===== src/rtl/reg_issue_pkg.sv =====
// Shared definitions for the register-file issue stage: opcodes, instruction
// field positions and the issue FSM state encoding.
package reg_issue_pkg;

  localparam int INSTR_W = 16;
  localparam int FIELD_W = 4;

  localparam int OPC_LSB = 12;
  localparam int RD_LSB  = 8;
  localparam int RS1_LSB = 4;
  localparam int RS2_LSB = 0;

  localparam logic [FIELD_W-1:0] OP_NOP  = 4'h0;
  localparam logic [FIELD_W-1:0] OP_ADD  = 4'h1;
  localparam logic [FIELD_W-1:0] OP_HALT = 4'hF;

  typedef enum logic {
    RUN    = 1'b0,
    HALTED = 1'b1
  } state_e;

  function automatic logic [FIELD_W-1:0] instr_field(input logic [INSTR_W-1:0] instr,
                                                      input int lsb);
    return instr[lsb +: FIELD_W];
  endfunction

endpackage


===== src/rtl/reg_issue_unit_if.sv =====
// Instruction word valid/ready handshake into the issue unit.
interface reg_issue_unit_if;
  import reg_issue_pkg::*;

  logic               in_valid;
  logic               in_ready;
  logic [INSTR_W-1:0] in_instr;

  modport master (output in_valid, output in_instr, input in_ready);
  modport slave  (input in_valid, input in_instr, output in_ready);

endinterface


===== src/rtl/issue_fifo.sv =====
// Synchronous FIFO with registered occupancy; head word is read combinationally.
module issue_fifo #(
  parameter int DEPTH = 4,
  parameter int WIDTH = 16
) (
  input  logic                     clk,
  input  logic                     rst,
  input  logic                     push,
  input  logic [WIDTH-1:0]         wdata,
  input  logic                     pop,
  output logic [WIDTH-1:0]         rdata,
  output logic                     full,
  output logic                     empty,
  output logic [$clog2(DEPTH):0]   level
);

  localparam int PTR_W = $clog2(DEPTH);
  localparam int LVL_W = PTR_W + 1;

  logic [WIDTH-1:0] mem_q [DEPTH];
  logic [WIDTH-1:0] mem_d [DEPTH];
  logic [PTR_W-1:0] wr_ptr_q, wr_ptr_d;
  logic [PTR_W-1:0] rd_ptr_q, rd_ptr_d;
  logic [LVL_W-1:0] level_q, level_d;
  logic             push_ok, pop_ok;

  assign full    = (level_q == LVL_W'(DEPTH));
  assign empty   = (level_q == '0);
  assign level   = level_q;
  assign rdata   = mem_q[rd_ptr_q];
  assign push_ok = push && !full;
  assign pop_ok  = pop && !empty;

  // Pointers wrap naturally because DEPTH is a power of two.
  always_comb begin
    mem_d    = mem_q;
    wr_ptr_d = wr_ptr_q;
    rd_ptr_d = rd_ptr_q;
    level_d  = level_q;
    if (push_ok) begin
      mem_d[wr_ptr_q] = wdata;
      wr_ptr_d        = wr_ptr_q + PTR_W'(1);
    end
    if (pop_ok) begin
      rd_ptr_d = rd_ptr_q + PTR_W'(1);
    end
    case ({push_ok, pop_ok})
      2'b10:   level_d = level_q + LVL_W'(1);
      2'b01:   level_d = level_q - LVL_W'(1);
      default: level_d = level_q;
    endcase
  end

  always_ff @(posedge clk) begin
    mem_q <= mem_d;
    if (!rst) begin
      wr_ptr_q <= '0;
      rd_ptr_q <= '0;
      level_q  <= '0;
    end else begin
      wr_ptr_q <= wr_ptr_d;
      rd_ptr_q <= rd_ptr_d;
      level_q  <= level_d;
    end
  end

endmodule


===== src/rtl/reg_issue_unit.sv =====
// Instruction buffer and issue stage feeding the 16x16 register file.
// Optional result capture path enabled by defining RESULT_CAPTURE_EN.
module reg_issue_unit
  import reg_issue_pkg::*;
#(
  parameter int DEPTH  = 4,
  parameter int ADDR_W = 4,
  parameter int DATA_W = 16,
  parameter int CNT_W  = 16
) (
  input  logic                   clk,
  input  logic                   rst,
  reg_issue_unit_if.slave        bus,
  input  logic                   resume,
  output logic                   halted,
  output logic [ADDR_W-1:0]      rf_readaddr1,
  output logic [ADDR_W-1:0]      rf_readaddr2,
  output logic [ADDR_W-1:0]      rf_writeaddr,
  output logic                   rf_w_en,
  input  logic [DATA_W-1:0]      rf_writedata,
  output logic [CNT_W-1:0]       issue_count,
`ifdef RESULT_CAPTURE_EN
  output logic [DATA_W-1:0]      result,
  output logic                   result_valid,
`endif
  output logic [$clog2(DEPTH):0] fifo_level
);

  state_e             state_q, state_d;
  logic [ADDR_W-1:0]  raddr1_q, raddr1_d;
  logic [ADDR_W-1:0]  raddr2_q, raddr2_d;
  logic [ADDR_W-1:0]  waddr_q, waddr_d;
  logic               w_en_q, w_en_d;
  logic [CNT_W-1:0]   count_q, count_d;

  logic               push, pop, full, empty;
  logic [INSTR_W-1:0] head;

  // Ready comes only from registered occupancy, never from the same-cycle pop.
  assign bus.in_ready = !full;
  assign push         = bus.in_valid && !full;

  issue_fifo #(
    .DEPTH (DEPTH),
    .WIDTH (INSTR_W)
  ) u_fifo (
    .clk   (clk),
    .rst   (rst),
    .push  (push),
    .wdata (bus.in_instr),
    .pop   (pop),
    .rdata (head),
    .full  (full),
    .empty (empty),
    .level (fifo_level)
  );

  always_comb begin
    state_d  = state_q;
    raddr1_d = raddr1_q;
    raddr2_d = raddr2_q;
    waddr_d  = waddr_q;
    w_en_d   = 1'b0;
    count_d  = count_q;
    pop      = 1'b0;
    case (state_q)
      RUN: begin
        if (!empty) begin
          pop = 1'b1;
          case (instr_field(head, OPC_LSB))
            OP_ADD: begin
              raddr1_d = ADDR_W'(instr_field(head, RS1_LSB));
              raddr2_d = ADDR_W'(instr_field(head, RS2_LSB));
              waddr_d  = ADDR_W'(instr_field(head, RD_LSB));
              w_en_d   = 1'b1;
              count_d  = count_q + CNT_W'(1);
            end
            OP_HALT: state_d = HALTED;
            default: ;
          endcase
        end
      end
      HALTED: begin
        if (resume) state_d = RUN;
      end
      default: state_d = RUN;
    endcase
  end

  always_ff @(posedge clk) begin
    if (!rst) begin
      state_q  <= RUN;
      raddr1_q <= '0;
      raddr2_q <= '0;
      waddr_q  <= '0;
      w_en_q   <= 1'b0;
      count_q  <= '0;
    end else begin
      state_q  <= state_d;
      raddr1_q <= raddr1_d;
      raddr2_q <= raddr2_d;
      waddr_q  <= waddr_d;
      w_en_q   <= w_en_d;
      count_q  <= count_d;
    end
  end

  assign halted       = (state_q == HALTED);
  assign rf_readaddr1 = raddr1_q;
  assign rf_readaddr2 = raddr2_q;
  assign rf_writeaddr = waddr_q;
  assign rf_w_en      = w_en_q;
  assign issue_count  = count_q;

`ifdef RESULT_CAPTURE_EN
  logic [DATA_W-1:0] result_q, result_d;
  logic              result_valid_q, result_valid_d;

  // rf_writedata is the sum being written during the rf_w_en cycle.
  always_comb begin
    result_d       = result_q;
    result_valid_d = w_en_q;
    if (w_en_q) result_d = rf_writedata;
  end

  always_ff @(posedge clk) begin
    if (!rst) begin
      result_q       <= '0;
      result_valid_q <= 1'b0;
    end else begin
      result_q       <= result_d;
      result_valid_q <= result_valid_d;
    end
  end

  assign result       = result_q;
  assign result_valid = result_valid_q;
`else
  logic unused_writedata;
  assign unused_writedata = ^rf_writedata;
`endif

endmodule


===== src/flat_wrapper.sv =====
// flat-port wrapper written by rule: the top's interface ports become plain ports
module reg_issue_unit_flat import reg_issue_pkg::*;
#(
  parameter int DEPTH  = 4,
  parameter int ADDR_W = 4,
  parameter int DATA_W = 16,
  parameter int CNT_W  = 16
)
  (clk, rst, resume, halted, rf_readaddr1, rf_readaddr2, rf_writeaddr, rf_w_en, rf_writedata, issue_count, fifo_level, bus_in_valid, bus_in_instr, bus_in_ready);
  reg_issue_unit_if bus_i ();
  input  logic clk;
  input  logic rst;
  input  logic resume;
  output logic halted;
  output logic [ADDR_W-1:0] rf_readaddr1;
  output logic [ADDR_W-1:0] rf_readaddr2;
  output logic [ADDR_W-1:0] rf_writeaddr;
  output logic rf_w_en;
  input  logic [DATA_W-1:0] rf_writedata;
  output logic [CNT_W-1:0] issue_count;
  output logic [$clog2(DEPTH):0] fifo_level;
  input wire logic [$bits(bus_i.in_valid)-1:0] bus_in_valid;
  input wire logic [$bits(bus_i.in_instr)-1:0] bus_in_instr;
  output wire logic [$bits(bus_i.in_ready)-1:0] bus_in_ready;
  assign bus_i.in_valid = bus_in_valid;
  assign bus_i.in_instr = bus_in_instr;
  assign bus_in_ready = bus_i.in_ready;
  reg_issue_unit #(.DEPTH(DEPTH), .ADDR_W(ADDR_W), .DATA_W(DATA_W), .CNT_W(CNT_W)) u_core (.clk(clk), .rst(rst), .bus(bus_i), .resume(resume), .halted(halted), .rf_readaddr1(rf_readaddr1), .rf_readaddr2(rf_readaddr2), .rf_writeaddr(rf_writeaddr), .rf_w_en(rf_w_en), .rf_writedata(rf_writedata), .issue_count(issue_count), .fifo_level(fifo_level));
endmodule

===== config.mk =====
export PLATFORM = asap7
export DESIGN_NAME = reg_issue_unit_flat
export DESIGN_NICKNAME = d
export VERILOG_FILES = /design/src/rtl/reg_issue_pkg.sv /design/src/rtl/reg_issue_unit_if.sv /design/src/rtl/issue_fifo.sv /design/src/rtl/reg_issue_unit.sv /design/src/flat_wrapper.sv
export SDC_FILE = /design/constraint.sdc
export NUM_CORES = 1
export LEC_CHECK = 0
export BUFFER_PORTS_ARGS = -buffer_cell BUFx2_ASAP7_75t_R
export CORE_AREA = 2 2 12.2 12.4
export CORNER = TC
export CTS_BUF_LIST = BUFx4_ASAP7_75t_R
export DETAILED_ROUTE_END_ITERATION = 6
export DIE_AREA = 0 0 14.2 14.4
export PLACE_DENSITY = 0.95
export REMOVE_ABC_BUFFERS = 1
export SETUP_SLACK_MARGIN = 2.0
export SLEW_MARGIN = 5
export SYNTH_ARGS = -nofsm -noshare
export SYNTH_HDL_FRONTEND = slang
export SYNTH_SLANG_ARGS = --single-unit

===== constraint.sdc =====
# times in ps, capacitances in fF
create_clock -name clk -period 720 [get_ports clk]
set_input_delay 108 -clock clk [delete_from_list [all_inputs] [get_ports clk]]
set_output_delay 108 -clock clk [all_outputs]
set_load 3 [all_outputs]

; Word level (Yosys, flattened, before mapping)
; Index checks and enable logic that the tools add are counted.
[totals]
input_bits = 36
regBits = 101
out_inout_bits = 34
word_cells = 55
[op_classes]
mux = 14
eq_ne = 5
magnitude_cmp = 3
add_sub_neg = 5
n_reduce_logical = 10
bitwise_logic = 5
[ops]
columns = operator, count
row1 = $bwmux W64, 1
row2 = $mux W16, 3
row3 = $bmux W16 S2, 1
row4 = $demux W16 S2, 1
row5 = $add A16 B1 Y16 const B, 1
row6 = $ge A3 B3 Y1 const B, 2
row7 = $mux W1, 6
row8 = $not A2 Y3, 2
row9 = $pmux W3 S2, 1
row10 = $add A2 B1 Y2 const B, 2
row11 = $eq A4 B1 Y1 const B, 1
row12 = $eq A4 B4 Y1 const B, 1
row13 = $logic_and A1 B1 Y1, 4
row14 = $add A3 B1 Y3 const B, 1
row15 = $eq A3 B3 Y1 const B, 1
row16 = $logic_not A3 Y1, 1
row17 = $lt A3 B1 Y1 const B, 1
row18 = $not A1 Y1, 3
row19 = $reduce_and A3 Y1, 1
row20 = $reduce_or A3 Y1, 1
row21 = $sub A3 B1 Y3 const B, 1
row22 = $eq A2 B1 Y1 const B, 1
row23 = $eq A2 B2 Y1 const B, 1
row24 = $logic_not A1 Y1, 2
row25 = 2 further kinds, 2

; Longest topological paths before layout
; Gate-level depths: netlist of run 1.
[depth]
depth_word = 8
ltp_mapped = 9

; Modules after synthesis
; Synthesis of run 1 repeated with hierarchy kept, for this count alone.
[hier_totals]
hier_cells = 557
area_unflattened_um2 = 70.421
[modules_own_cells]
columns = module, instances, area_per_inst_um2, cells_per_inst, seq_area_each_um2
row1 = issue_fifo, 1, 48.566, 383, 20.704
row2 = reg_issue_unit, 1, 21.855, 174, 8.748

; Worst setup path before layout of run 1
; Ideal clock, no wire load.
[synth_timing]
kind = reg2reg
from = register u_core.u_fifo.rd_ptr_q[1]
to = register u_core.raddr1_q[0], in the netlist u_core.rf_readaddr1[0]
path_stages_with_launch = 9
arrival_ps = 309.5
setup_time_ps = 20.2
synth_period_minus_slack_ps = 329.7
slack_ps = 390.3
path_buffers = 2
path_cell_list = DFFHQNx1 > BUFx6f > INVx1 > OA211x2 > OR4x1 > OR3x2 > INVx1 > BUFx3 > OA211x2
[synth_between]
elab_chain_len = 6
[synth_rtl]
columns = element, line
row1 = "start, declared", issue_fifo.sv:23  ; logic [PTR_W-1:0] rd_ptr_q, rd_ptr_d;
row2 = "start signal, assigned", issue_fifo.sv:62  ; rd_ptr_q <= rd_ptr_d;
row3 = $not A2 Y3 (implied by the code) (*), issue_fifo.sv:30  ; assign rdata = mem_q[rd_ptr_q];
row4 = $bmux W16 S2 (*), issue_fifo.sv:30
row5 = $mux W16 (implied by the code) (*) (2 in a row), issue_fifo.sv:30
row6 = $eq A4 B1 Y1, n/a
row7 = $reduce_and A3 Y1 (no line), n/a
row8 = "end signal, assigned", reg_issue_unit.sv:100  ; raddr1_q <= raddr1_d;
row9 = "end, declared", reg_issue_unit.sv:30  ; logic [ADDR_W-1:0] raddr1_q, raddr1_d;
; Every way passes the cells marked *; elsewhere a longest branch is shown, timed or not. The select of a mux whose other input is x is not followed.
; A chain may end at the register's enable or synchronous reset.

; Worst setup path after layout of run 1
[layout_timing]
from = register u_core.u_fifo.rd_ptr_q[1]
to = register u_core.waddr_q[1], in the netlist u_core.rf_writeaddr[1]
[layout_between]
elab_chain_len = 6
[layout_rtl]
columns = element, line
row1 = $not A2 Y3 (implied by the code) (*), issue_fifo.sv:30
row2 = $bmux W16 S2 (*), issue_fifo.sv:30
row3 = $mux W16 (implied by the code) (*) (2 in a row), issue_fifo.sv:30
row4 = $eq A4 B1 Y1, n/a
row5 = $reduce_and A3 Y1 (no line), n/a
row6 = "end signal, assigned", reg_issue_unit.sv:102  ; waddr_q <= waddr_d;
row7 = "end, declared", reg_issue_unit.sv:32  ; logic [ADDR_W-1:0] waddr_q, waddr_d;
; Marked as above.

==> results of run 1 <==
==> layout make-up <==
cell class                 count  area share [%]
tap                           74            3.06
clock buffer                   9            1.30
inverter                      69            4.29
clock inverter                 7            1.01
timing repair buffer          58            6.11
multi-input combinational    306            42.4
sequential                   101            41.8
==> sequential cells by signal (all words and copies together) (netlist names) <==
register,flops
u_core.halted,1
u_core.issue_count,16
u_core.rf_readaddr1,4
u_core.rf_readaddr2,4
u_core.rf_w_en,1
u_core.rf_writeaddr,4
u_core.u_fifo.level,3
u_core.u_fifo.mem_q,64
u_core.u_fifo.rd_ptr_q,2
u_core.u_fifo.wr_ptr_q,2
==> cell usage in the layout (no fill, tap or decap), types with 6 or more instances in the layout <==
cell type  count
OA211x2       47
OR3x1         22
AND3x1        12
OA21x2         8
AND2x2        10
OR2x2          7
NOR2x1        65
AO21x1        67
BUFx2         53
XNOR2x2        6
NAND2x1       32
BUFx4          9
INVx1         69
OAI21x1       12
DFFHQNx1     100
==> cells by family (layout without fill, tap and decap cells) <==
family / Yosys count / count (layout)
simple gates: 159 / 159
compound gates: 140 / 140
flops: 101 / 101
buf+inv: 101 / 143
xor+xnor: 7 / 7
==> stage by stage <==
step | cells | util (%) | setup slack (ps) | power (mW)
final | 624 | 69.8 | 173 | 0.543
after global routing | 624 | 69.8 | 160 | 0.560
after CTS | 624 | 69.8 | 179 | 0.543
after detailed placement | 608 | 68.2 | 180 | 0.460
after global placement | 608 | 68.2 | 184 | 0.455
after floorplan | 476 | - | 151 | 0.436
==> routing by layer <==
metal	vias up	GRT usage (%)	share of wire (%)
M7	-	0	0
M5	0	1.83	2.5
M4	32	2.47	10
M2	2248	14.1	37
M6	0	0	0
M1	1749	-	-
M3	196	13.7	51
==> worst max-delay path by stage <==
stage / start / endpoint / slack, ps / cells past startpoint
3_5_place_dp: u_core.u_fifo.rd_ptr_q[1] / u_core.rf_writeaddr[1] / 180 / 6
5_1_grt: u_core.u_fifo.rd_ptr_q[1] / u_core.rf_writeaddr[1] / 160 / 6
6_report: u_core.u_fifo.rd_ptr_q[1] / u_core.rf_writeaddr[1] / 173 / 6
4_1_cts: u_core.u_fifo.rd_ptr_q[1] / u_core.rf_writeaddr[1] / 179 / 6
3_3_place_gp: u_core.u_fifo.rd_ptr_q[1] / u_core.rf_readaddr2[1] / 184 / 6
2_1_floorplan: u_core.u_fifo.rd_ptr_q[0] / u_core.rf_readaddr1[0] / 151 / 6
==> power by group through the flow <==
stage	sequential, mW	clock (mW)	combinational [mW]
floorplan	0.291	0	0.145
global placement	0.290	0	0.166
detailed placement	0.291	0	0.169
CTS	0.283	0.0890	0.171
global route	0.286	0.0936	0.180
finish	0.283	0.0888	0.171
==> critical path: stages (launching register included) <==
cell and delay, ps:
DFFHQNx1 113, INVx1 83, OA211x2 72, OR4x1 54
OR3x2 80, INVx1 77, OA211x2 46
==> out/metrics.cfg, run 1 <==
[timing]
worst_slew_pin_slew_ps = 154
slew_headroom_pct = 51.9
timing.final.hold_violations = 0
rsz0062_at_grt = false
minimum_clock_period_ps = 547
finalSetupTns_ps = 0
clock_skew_ps = 4.79
fin_crit_sh_pct = 76.0
slew_violations = 0
finalHoldWorstSlack_ps = 58.5
fmax_mhz = 1830
setup_viol = 0

[floorplanning]
area_of_the_die_um2 = 204
initial_utilization_pct = 64.4
io_pins = 70
fp.coreArea_um2 = 101
die_height_um = 14.4
die_width_um = 14.2
placementRows = 37

[cts]
cts_root_buf = BUFx4
ctsHoldBuffers = 0
clkLatencyLatePin_ps = 66
cts_tree = built
clkSinkCount = 101
clk_pin_slew_ps = 31
number_of_buffers_added_by_the_clock_tree_synthesis_step = 9
cts_setup_buffers = 0
h-tree-depth = 3
cts-resized-gates = 0
cts_max_path_buffers = 2

[critical_path]
critPathRequiredTime_ps = 774
regToRegEndpoint = u_core.rf_writeaddr[1]
critical_path.max_fanout = 25
crit-reg2reg-launch = u_core.u_fifo.rd_ptr_q[1]
setup.reg_to_reg.worst_slack_ps = 173
reg2reg_depth = 6
worst-endpoint-arrival_ps = 602
worstSetupPathType = reg2reg
setup.worst_path.end_class = register
crit_path_start_kind = register

[yosys]
synth-main-ff-cell = DFFHQNx1
post_synth_inst_count = 508
synth-compound-area-share_pct = 22.4
synthSimpleGateAreaFrac_pct = 21.9
synth_xor_area_share_pct = 1.73
ys_types = 25
synth_comb_area_leader = compound AO/OA/AOI/OAI gates
yosys-top-cells-count = DFFHQNx1 (101), INVx1 (69), AO21x1 (67)
yosysWarningCount = 1
post_synth.cell_area_avg_um2 = 0.128
synth_adder_area_share_pct = 0
yosys_register_bits = 101
synth-async-reset-ratio_pct = 0
synth.top_cell.area_share_pct = 45.4
synthDominantAreaCellType = DFFHQNx1
yosysMostFrequentCell = DFFHQNx1
register_area_share_after_synthesis_pct = 45.4
syn-cell-area_um2 = 64.9
synth_area_leaders = DFFHQNx1 (45%), AO21x1 (9.0%), NOR2x1 (8.8%), OA211x2 (8.4%), INVx1 (4.6%)

[power]
seq_power_share_pct = 52.2
net-switching-power_mw = 0.178
leakage_nw = 59.5
power_frac_clock_pct = 16.4
power.density_nw_per_um2 = 7700
switching_share_pct = 32.9
p_int_mw = 0.364
max-vdd-ir-drop_uv = 2320
power.share.combinational_pct = 31.4

[drt]
dr.first_iter.drc_count = 80
drt_wirelength_um = 1110
drt-vias-per-instance = 6.77
m3_length_um = 563
drt_drc_violations_left = 0
ant_nets_after_route = 0
detailroute.wirelength.m4_um = 111
avgRoutedWirePerCell_um = 1.78
wire_length_on_m2_um = 407
drt_first_pass_iters = 2
route.vias.total = 4225

[run_status]
outcome = finished, final reports clean

[global_route]
overflow = 0
track_usage_pct = 6.60
number_of_global_route_vias_before_repair = 4041
grt_max_degree = 38
grt_first_pass_wirelength_um = 1820

[min_path]
start_point_of_the_worst_hold_path = u_core.issue_count[14]
worstHoldEndpoint = u_core.issue_count[14]
worst_hold_path.num_cells = 1
hold_class = reg2reg

[layout]
register_area_um2 = 29.5
fillers = 497
layout.nets = 581
final_cell_area_um2 = 70.4
multi_input_comb_area_um2 = 29.8
drive_above_1_share_pct = 28.5
diodes = 0
area.growth.synth_to_final_pct = 8.44

[place]
hpwl_um = 759
postPlaceCellArea_um2 = 68.8
gpl_congestion = 0.556
buffer_ports.inserted = 53

[flow_run]
cap_viol_max_count = 0

(Power assumes the default switching activity.)
==> run 2, diff against run 1 <==
Settings changed: ABC_AREA from default to 1, CORE_AREA 2 2 12.2 12.4 to 2 2 13.8 14, DIE_AREA 0 0 14.2 14.4 to 0 0 15.8 16, PLACE_DENSITY 0.95 to 0.89.
Clock period 720 ps to 503 ps, I/O delays scaled along.
==> out/metrics.cfg, run 2 <==
[run_status]
outcome = finished, final reports clean  ; unchanged

[critical_path]
crit_path_start_kind = register  ; unchanged
cp-startpoint = u_core.u_fifo.rd_ptr_q[1]  ; unchanged
critPathRequiredTime_ps = 556  ; was 774 ps
setup.reg_to_reg.worst_slack_ps = 115  ; was 173 ps
crit-reg2reg-launch = u_core.u_fifo.rd_ptr_q[1]  ; unchanged
regToRegEndpoint = u_core.rf_readaddr2[3]  ; was u_core.rf_writeaddr[1]
setup.worst_path.end_class = register  ; unchanged
cp-endpoint = u_core.rf_readaddr2[3]  ; was u_core.rf_writeaddr[1]
reg2reg_depth = 9  ; was 6
critical_path.max_fanout = 33  ; was 25
worst-endpoint-arrival_ps = 441  ; was 602 ps
worstSetupPathType = reg2reg  ; unchanged

[timing]
slew_headroom_pct = 49.6  ; was 51.9%
finalSetupTns_ps = 0  ; unchanged
minimum_clock_period_ps = 388  ; was 547 ps
clock_skew_ps = 5.20  ; was 4.79 ps
rsz0062_at_grt = false  ; unchanged
worst_slew_pin_slew_ps = 161  ; was 154 ps
finalHoldWorstSlack_ps = 30.0  ; was 58.5 ps
timing.final.hold_violations = 0  ; unchanged
setup_viol = 0  ; unchanged
fmax_mhz = 2580  ; was 1830 MHz
slew_violations = 0  ; unchanged
fin_crit_sh_pct = 77.1  ; was 76.0%

[cts]
ctsHoldBuffers = 0  ; unchanged
cts_max_path_buffers = 2  ; unchanged
cts-resized-gates = 0  ; unchanged
clk_pin_slew_ps = 30  ; was 31 ps
number_of_buffers_added_by_the_clock_tree_synthesis_step = 9  ; unchanged
cts_root_buf = BUFx4  ; unchanged
h-tree-depth = 3  ; unchanged
cts_setup_buffers = 0  ; unchanged
cts_tree = built  ; unchanged
clkLatencyLatePin_ps = 68  ; was 66 ps
clkSinkCount = 101  ; unchanged

[drt]
drt_first_pass_iters = 3  ; was 2
ant_nets_after_route = 0  ; unchanged
drt-vias-per-instance = 6.77  ; about the same
drt_wirelength_um = 1290  ; was 1110 um
dr.first_iter.drc_count = 82  ; was 80
drt_drc_violations_left = 0  ; unchanged
route.vias.total = 4690  ; was 4,225
avgRoutedWirePerCell_um = 1.87  ; was 1.78 um

[yosys]
yosysMostFrequentCell = NAND2x1  ; was DFFHQNx1
synth_area_leaders = DFFHQNx1 (40%), NAND2x1 (13%), OA21x2 (9.6%), AO21x1 (6.4%), OAI21x1 (5.6%)  ; was DFFHQNx1 (45%), AO21x1 (9.0%), NOR2x1 (8.8%), OA211x2 (8.4%), INVx1 (4.6%)
syn-cell-area_um2 = 73.3  ; was 64.9 um2
synthDominantAreaCellType = DFFHQNx1  ; unchanged
yosysWarningCount = 1  ; unchanged
yosys_register_bits = 101  ; unchanged
yosys-top-cells-count = NAND2x1 (109), DFFHQNx1 (101), OA21x2 (69)  ; was DFFHQNx1 (101), INVx1 (69), AO21x1 (67)
post_synth.cell_area_avg_um2 = 0.130  ; was 0.128 um2
synth-async-reset-ratio_pct = 0  ; unchanged
post_synth_inst_count = 562  ; was 508
register_area_share_after_synthesis_pct = 40.2  ; was 45.4%
synth.top_cell.area_share_pct = 40.2  ; was 45.4%
ys_types = 27  ; was 25
synth-main-ff-cell = DFFHQNx1  ; unchanged

[power]
leakage_nw = 66.9  ; was 59.5 nW
power.density_nw_per_um2 = 10800  ; was 7700 nW/um2
max-vdd-ir-drop_uv = 3820  ; was 2320 uV
total_power_mw = 0.857  ; was 0.543 mW

[global_route]
grt_first_pass_wirelength_um = 2130  ; was 1820 um
number_of_global_route_vias_before_repair = 4453  ; was 4,041
grt_max_degree = 34  ; was 38
track_usage_pct = 6.37  ; was 6.60%
overflow = 0  ; unchanged

[layout]
diodes = 0  ; unchanged
largest_register_ff_count = 64  ; unchanged
top_library_cells_by_usage_in_the_layout_fill_and_taps_aside = NAND2x1 (109), DFFHQNx1 (101), OA21x2 (69)  ; was DFFHQNx1 (100), INVx1 (69), AO21x1 (67)
area.growth.synth_to_final_pct = 7.75  ; was 8.44%
layout.nets = 638  ; was 581
registers.top_by_ff_count = u_core.u_fifo.mem_q  ; unchanged
fillers = 678  ; was 497
drive_above_1_share_pct = 29.3  ; was 28.5%
final_common_cell = NAND2x1  ; was DFFHQNx1

[floorplanning]
die_width_um = 15.8  ; was 14.2 um
area_of_the_die_um2 = 253  ; was 204 um2
placementRows = 43  ; was 37
fp.coreArea_um2 = 136  ; was 101 um2
io_pins = 70  ; unchanged
initial_utilization_pct = 53.9  ; was 64.4%
die_height_um = 16  ; was 14.4 um

[flow_run]
cap_viol_max_count = 0  ; unchanged

[min_path]
hold_class = in2reg  ; was reg2reg
worst_hold_path.num_cells = 3  ; was 1

[place]
hpwl_um = 909  ; was 759 um
gpl_congestion = 0.534  ; was 0.556
buffer_ports.inserted = 53  ; unchanged

==> run 2: cell types whose count changed in the layout (fill, tap and decap cells not counted), moves of 28 or more <==
cell / change
NOR2x1: -29
OA211x2: -47
INVx1: -28
NAND2x1: +77
OA21x2: +61
AOI21x1: +28
==> run 2: through the flow <==
stage	util [%]	cells	setup WS (ps)	instance area, um2
after global routing	58.1	693	110	79.0
after CTS	58.1	693	127	79.0
after global placement	56.7	677	134	77.2
final	58.1	693	115	79.0
after detailed placement	56.7	677	129	77.2
after floorplan	-	529	64.3	70.0
==> run 2: cell families (layout without fill, tap and decap cells) <==
logic type | count (synthesis) | count (layout) | synth area share [%]
XOR/XNOR | 8 | 8 | 1.75
AO/OA/AOI/OAI | 193 | 193 | 27.3
buffers and inverters | 77 | 122 | 7.48
flip-flops | 101 | 101 | 40.2
AND/OR/NAND/NOR | 183 | 183 | 23.3
==> run 2: final cells by class <==
cell class | instances | area, um2 | share of cell area, %
Tap cell | 86 | 2.51 | 3.17
Multi-Input combinational cell | 384 | 38.4 | 48.6
Sequential cell | 101 | 29.5 | 37.3
Inverter | 44 | 2.14 | 2.71
Clock buffer | 10 | 1.02 | 1.29
Clock inverter | 6 | 0.787 | 0.996
Timing Repair Buffer | 62 | 4.71 | 5.96
==> run 2: worst min-delay path by stage <==
| stage | from | end |
|---|---|---|
| final | resume | u_core.halted |
| after global routing | resume | u_core.halted |
| after floorplan | u_core.issue_count[5] | u_core.issue_count[5] |
| after detailed placement | u_core.issue_count[5] | u_core.issue_count[5] |
| after CTS | resume | u_core.halted |
| after global placement | u_core.issue_count[5] | u_core.issue_count[5] |
==> run 2: worst max-delay path: stages, from the launching register on <==
cell and delay (ps):
DFFHQNx1 104, INVx8 46, NOR2x1 28, NOR2x2 16, NOR2x2 20, INVx1 15
NOR2x1 16, NAND2x2 65, OAI21x1 26, AOI21x1 14
==> run 2: where the power goes <==
part,total [mW],internal (mW),switching (mW)
Clock,0.126,0.0429,0.0835
Sequential,0.373,0.325,0.0483
Combinational,0.357,0.161,0.196
==> run 2: per-layer routing <==
metal / track usage (%) / vias up / routed length [um] / share of wire, %
M7: 0 / - / 0 / 0
M6: 0 / 0 / 0 / 0
M5: 1.47 / 0 / 36 / 2.8
M4: 2.74 / 33 / 117 / 9.0
M3: 13.0 / 208 / 644 / 50
M2: 13.7 / 2542 / 494 / 38
M1: - / 1907 / - / -
==> run 3, diff against run 2 <==
Settings changed: CORE_AREA 2 2 13.8 14 to 2 2 13.2 13.4, DIE_AREA 0 0 15.8 16 to 0 0 15.2 15.4, PLACE_DENSITY 0.89 to 0.93.
Clock period 503 ps to 370 ps, I/O delays scaled along.
==> out/metrics.cfg, run 3 (synthesis results as in run 2) <==
[floorplanning]
initial_utilization_pct = 59.5  ; was 53.9%
die_width_um = 15.2  ; was 15.8 um
area_of_the_die_um2 = 234  ; was 253 um2
io_pins = 70  ; unchanged
fp.coreArea_um2 = 123  ; was 136 um2
placementRows = 41  ; was 43
die_height_um = 15.4  ; was 16 um

[timing]
fmax_mhz = 2920  ; was 2580 MHz
slew_headroom_pct = 66.0  ; was 49.6%
worst_slew_pin_slew_ps = 109  ; was 161 ps
clock_skew_ps = 4.30  ; was 5.20 ps
setup_viol = 0  ; unchanged
rsz0062_at_grt = false  ; unchanged
minimum_clock_period_ps = 343  ; was 388 ps
timing.final.hold_violations = 0  ; unchanged
fin_crit_sh_pct = 92.7  ; was 77.1%
finalHoldWorstSlack_ps = 11.6  ; was 30.0 ps
slew_violations = 0  ; unchanged

[layout]
diodes = 0  ; unchanged
final_common_cell = NAND2x1  ; unchanged
area.growth.synth_to_final_pct = 8.85  ; was 7.75%
top_library_cells_by_usage_in_the_layout_fill_and_taps_aside = NAND2x1 (109), DFFHQNx1 (101), OA21x2 (69)  ; unchanged
layout.nets = 647  ; was 638
largest_register_ff_count = 64  ; unchanged
fillers = 636  ; was 678
registers.top_by_ff_count = u_core.u_fifo.mem_q  ; unchanged
drive_above_1_share_pct = 30.4  ; was 29.3%

[critical_path]
cp.buffers_inverters = 3  ; was 2
setup.reg_to_reg.worst_slack_ps = 27  ; was 115 ps
crit_path_max_cell_delay_ps = 81  ; was 104 ps
cp_cell_sequence = BUFx6f, OAI21x1, NOR2x2, NOR2x2, INVx1, NOR2x1, NAND2x2, BUFx6f, OAI21x1, AOI21x1  ; was INVx8, NOR2x1, NOR2x2, NOR2x2, INVx1, NOR2x1, NAND2x2, OAI21x1, AOI21x1
cpLargestDelayFamily = buffers and inverters  ; was simple AND/OR/NAND/NOR gates
worstSetupPathType = reg2reg  ; unchanged
critical_path.max_fanout = 33  ; unchanged
crit_path_start_kind = register  ; unchanged
worst-endpoint-arrival_ps = 395  ; was 441 ps
setup.worst_path.end_class = register  ; unchanged
critPathSlowestCell = DFFHQNx1  ; unchanged
critPathRequiredTime_ps = 422  ; was 556 ps

[flow_run]
cap_viol_max_count = 0  ; unchanged

[power]
power_frac_clock_pct = 14.8  ; was 14.7%
power.share.combinational_pct = 42.6  ; was 41.7%
power.density_nw_per_um2 = 14700  ; was 10,800 nW/um2
total_power_mw = 1.18  ; was 0.857 mW
p_int_mw = 0.735  ; was 0.529 mW
net-switching-power_mw = 0.442  ; was 0.328 mW
leakage_nw = 68.8  ; was 66.9 nW
seq_power_share_pct = 42.6  ; was 43.6%
switching_share_pct = 37.6  ; was 38.3%
max-vdd-ir-drop_uv = 7790  ; was 3820 uV

[drt]
avgRoutedWirePerCell_um = 1.82  ; was 1.87 um
drt-vias-per-instance = 6.81  ; was 6.77
dr.first_iter.drc_count = 101  ; was 82
drt_drc_violations_left = 0  ; unchanged
drt_first_pass_iters = 4  ; was 3
route.vias.total = 4751  ; was 4,690
ant_nets_after_route = 0  ; unchanged
drt_wirelength_um = 1270  ; was 1290 um

[global_route]
grt_max_degree = 34  ; unchanged
overflow = 0  ; unchanged
number_of_global_route_vias_before_repair = 4506  ; was 4,453
grt_first_pass_wirelength_um = 2100  ; was 2130 um
track_usage_pct = 6.68  ; was 6.37%

[cts]
clkLatencyLatePin_ps = 67  ; was 68 ps
cts_root_buf = BUFx4  ; unchanged
cts_tree = built  ; unchanged
cts_max_path_buffers = 2  ; unchanged
ctsHoldBuffers = 0  ; unchanged
cts_setup_buffers = 0  ; unchanged
cts-resized-gates = 0  ; unchanged
clk_pin_slew_ps = 29  ; was 30 ps
clkSinkCount = 101  ; unchanged
h-tree-depth = 3  ; unchanged
number_of_buffers_added_by_the_clock_tree_synthesis_step = 9  ; unchanged

[min_path]
hold_class = in2reg  ; unchanged

[run_status]
outcome = finished, final reports clean  ; unchanged

[place]
hpwl_um = 923  ; was 909 um
buffer_ports.inserted = 53  ; unchanged
gpl_congestion = 0.553  ; was 0.534

-- run 3: final timing paths --
| check | start | to | cells past startpoint |
|---|---|---|---|
| min reg2reg | u_core.issue_count[5] | u_core.issue_count[5] | 1 |
| max reg2reg | u_core.u_fifo.rd_ptr_q[1] | u_core.rf_readaddr2[0] | 10 |
| min | resume | u_core.halted | 3 |
| max | u_core.u_fifo.rd_ptr_q[1] | u_core.rf_readaddr2[0] | 10 |
-- run 3: per-layer routing --
layer / wire length [um] / share of wire (%) / global-route usage, % / vias up
M4: 129 / 10 / 2.53 / 33
M7: 0 / 0 / 0 / -
M5: 40 / 3.1 / 1.97 / 0
M2: 466 / 37 / 14.6 / 2552
M6: 0 / 0 / 0 / 0
M3: 636 / 50 / 13.5 / 241
M1: - / - / - / 1925
-- run 3: power groups by stage --
stage	sequential (mW)	clock [mW]	combinational (mW)
final	0.501	0.175	0.501
after global routing	0.506	0.185	0.525
after floorplan	0.523	0	0.414
after CTS	0.502	0.176	0.503
after global placement	0.514	0	0.494
after detailed placement	0.516	0	0.502
-- run 3: tightest hold or removal path, cell delays in order --
cell and delay, ps:
BUFx2 13, OR2x2 17, AOI21x1 9
-- run 3: final cells by class --
class,instances,area [um2],area share [%]
Multi-Input combinational cell,384,38.4,48.1
Sequential cell,101,29.5,36.9
Timing Repair Buffer,71,5.61,7.03
Tap cell,82,2.39,3.00
Inverter,44,2.14,2.69
Clock buffer,12,1.22,1.53
Clock inverter,4,0.598,0.749
-- run 3: per-stage QoR --
| step | cells | setup slack [ps] | utilization, % | instance area, um2 | TNS [ps] |
|---|---|---|---|---|---|
| 4_1_cts | 698 | 38.4 | 64.8 | 79.8 | 0 |
| 6_report | 698 | 27.0 | 64.8 | 79.8 | 0 |
| 3_3_place_gp | 682 | 43.7 | 63.3 | 78.0 | 0 |
| 3_5_place_dp | 682 | 40.9 | 63.3 | 78.0 | 0 |
| 2_1_floorplan | 529 | -68.7 | - | 70.0 | -1799 |
| 5_1_grt | 698 | 21.7 | 64.8 | 79.8 | 0 |
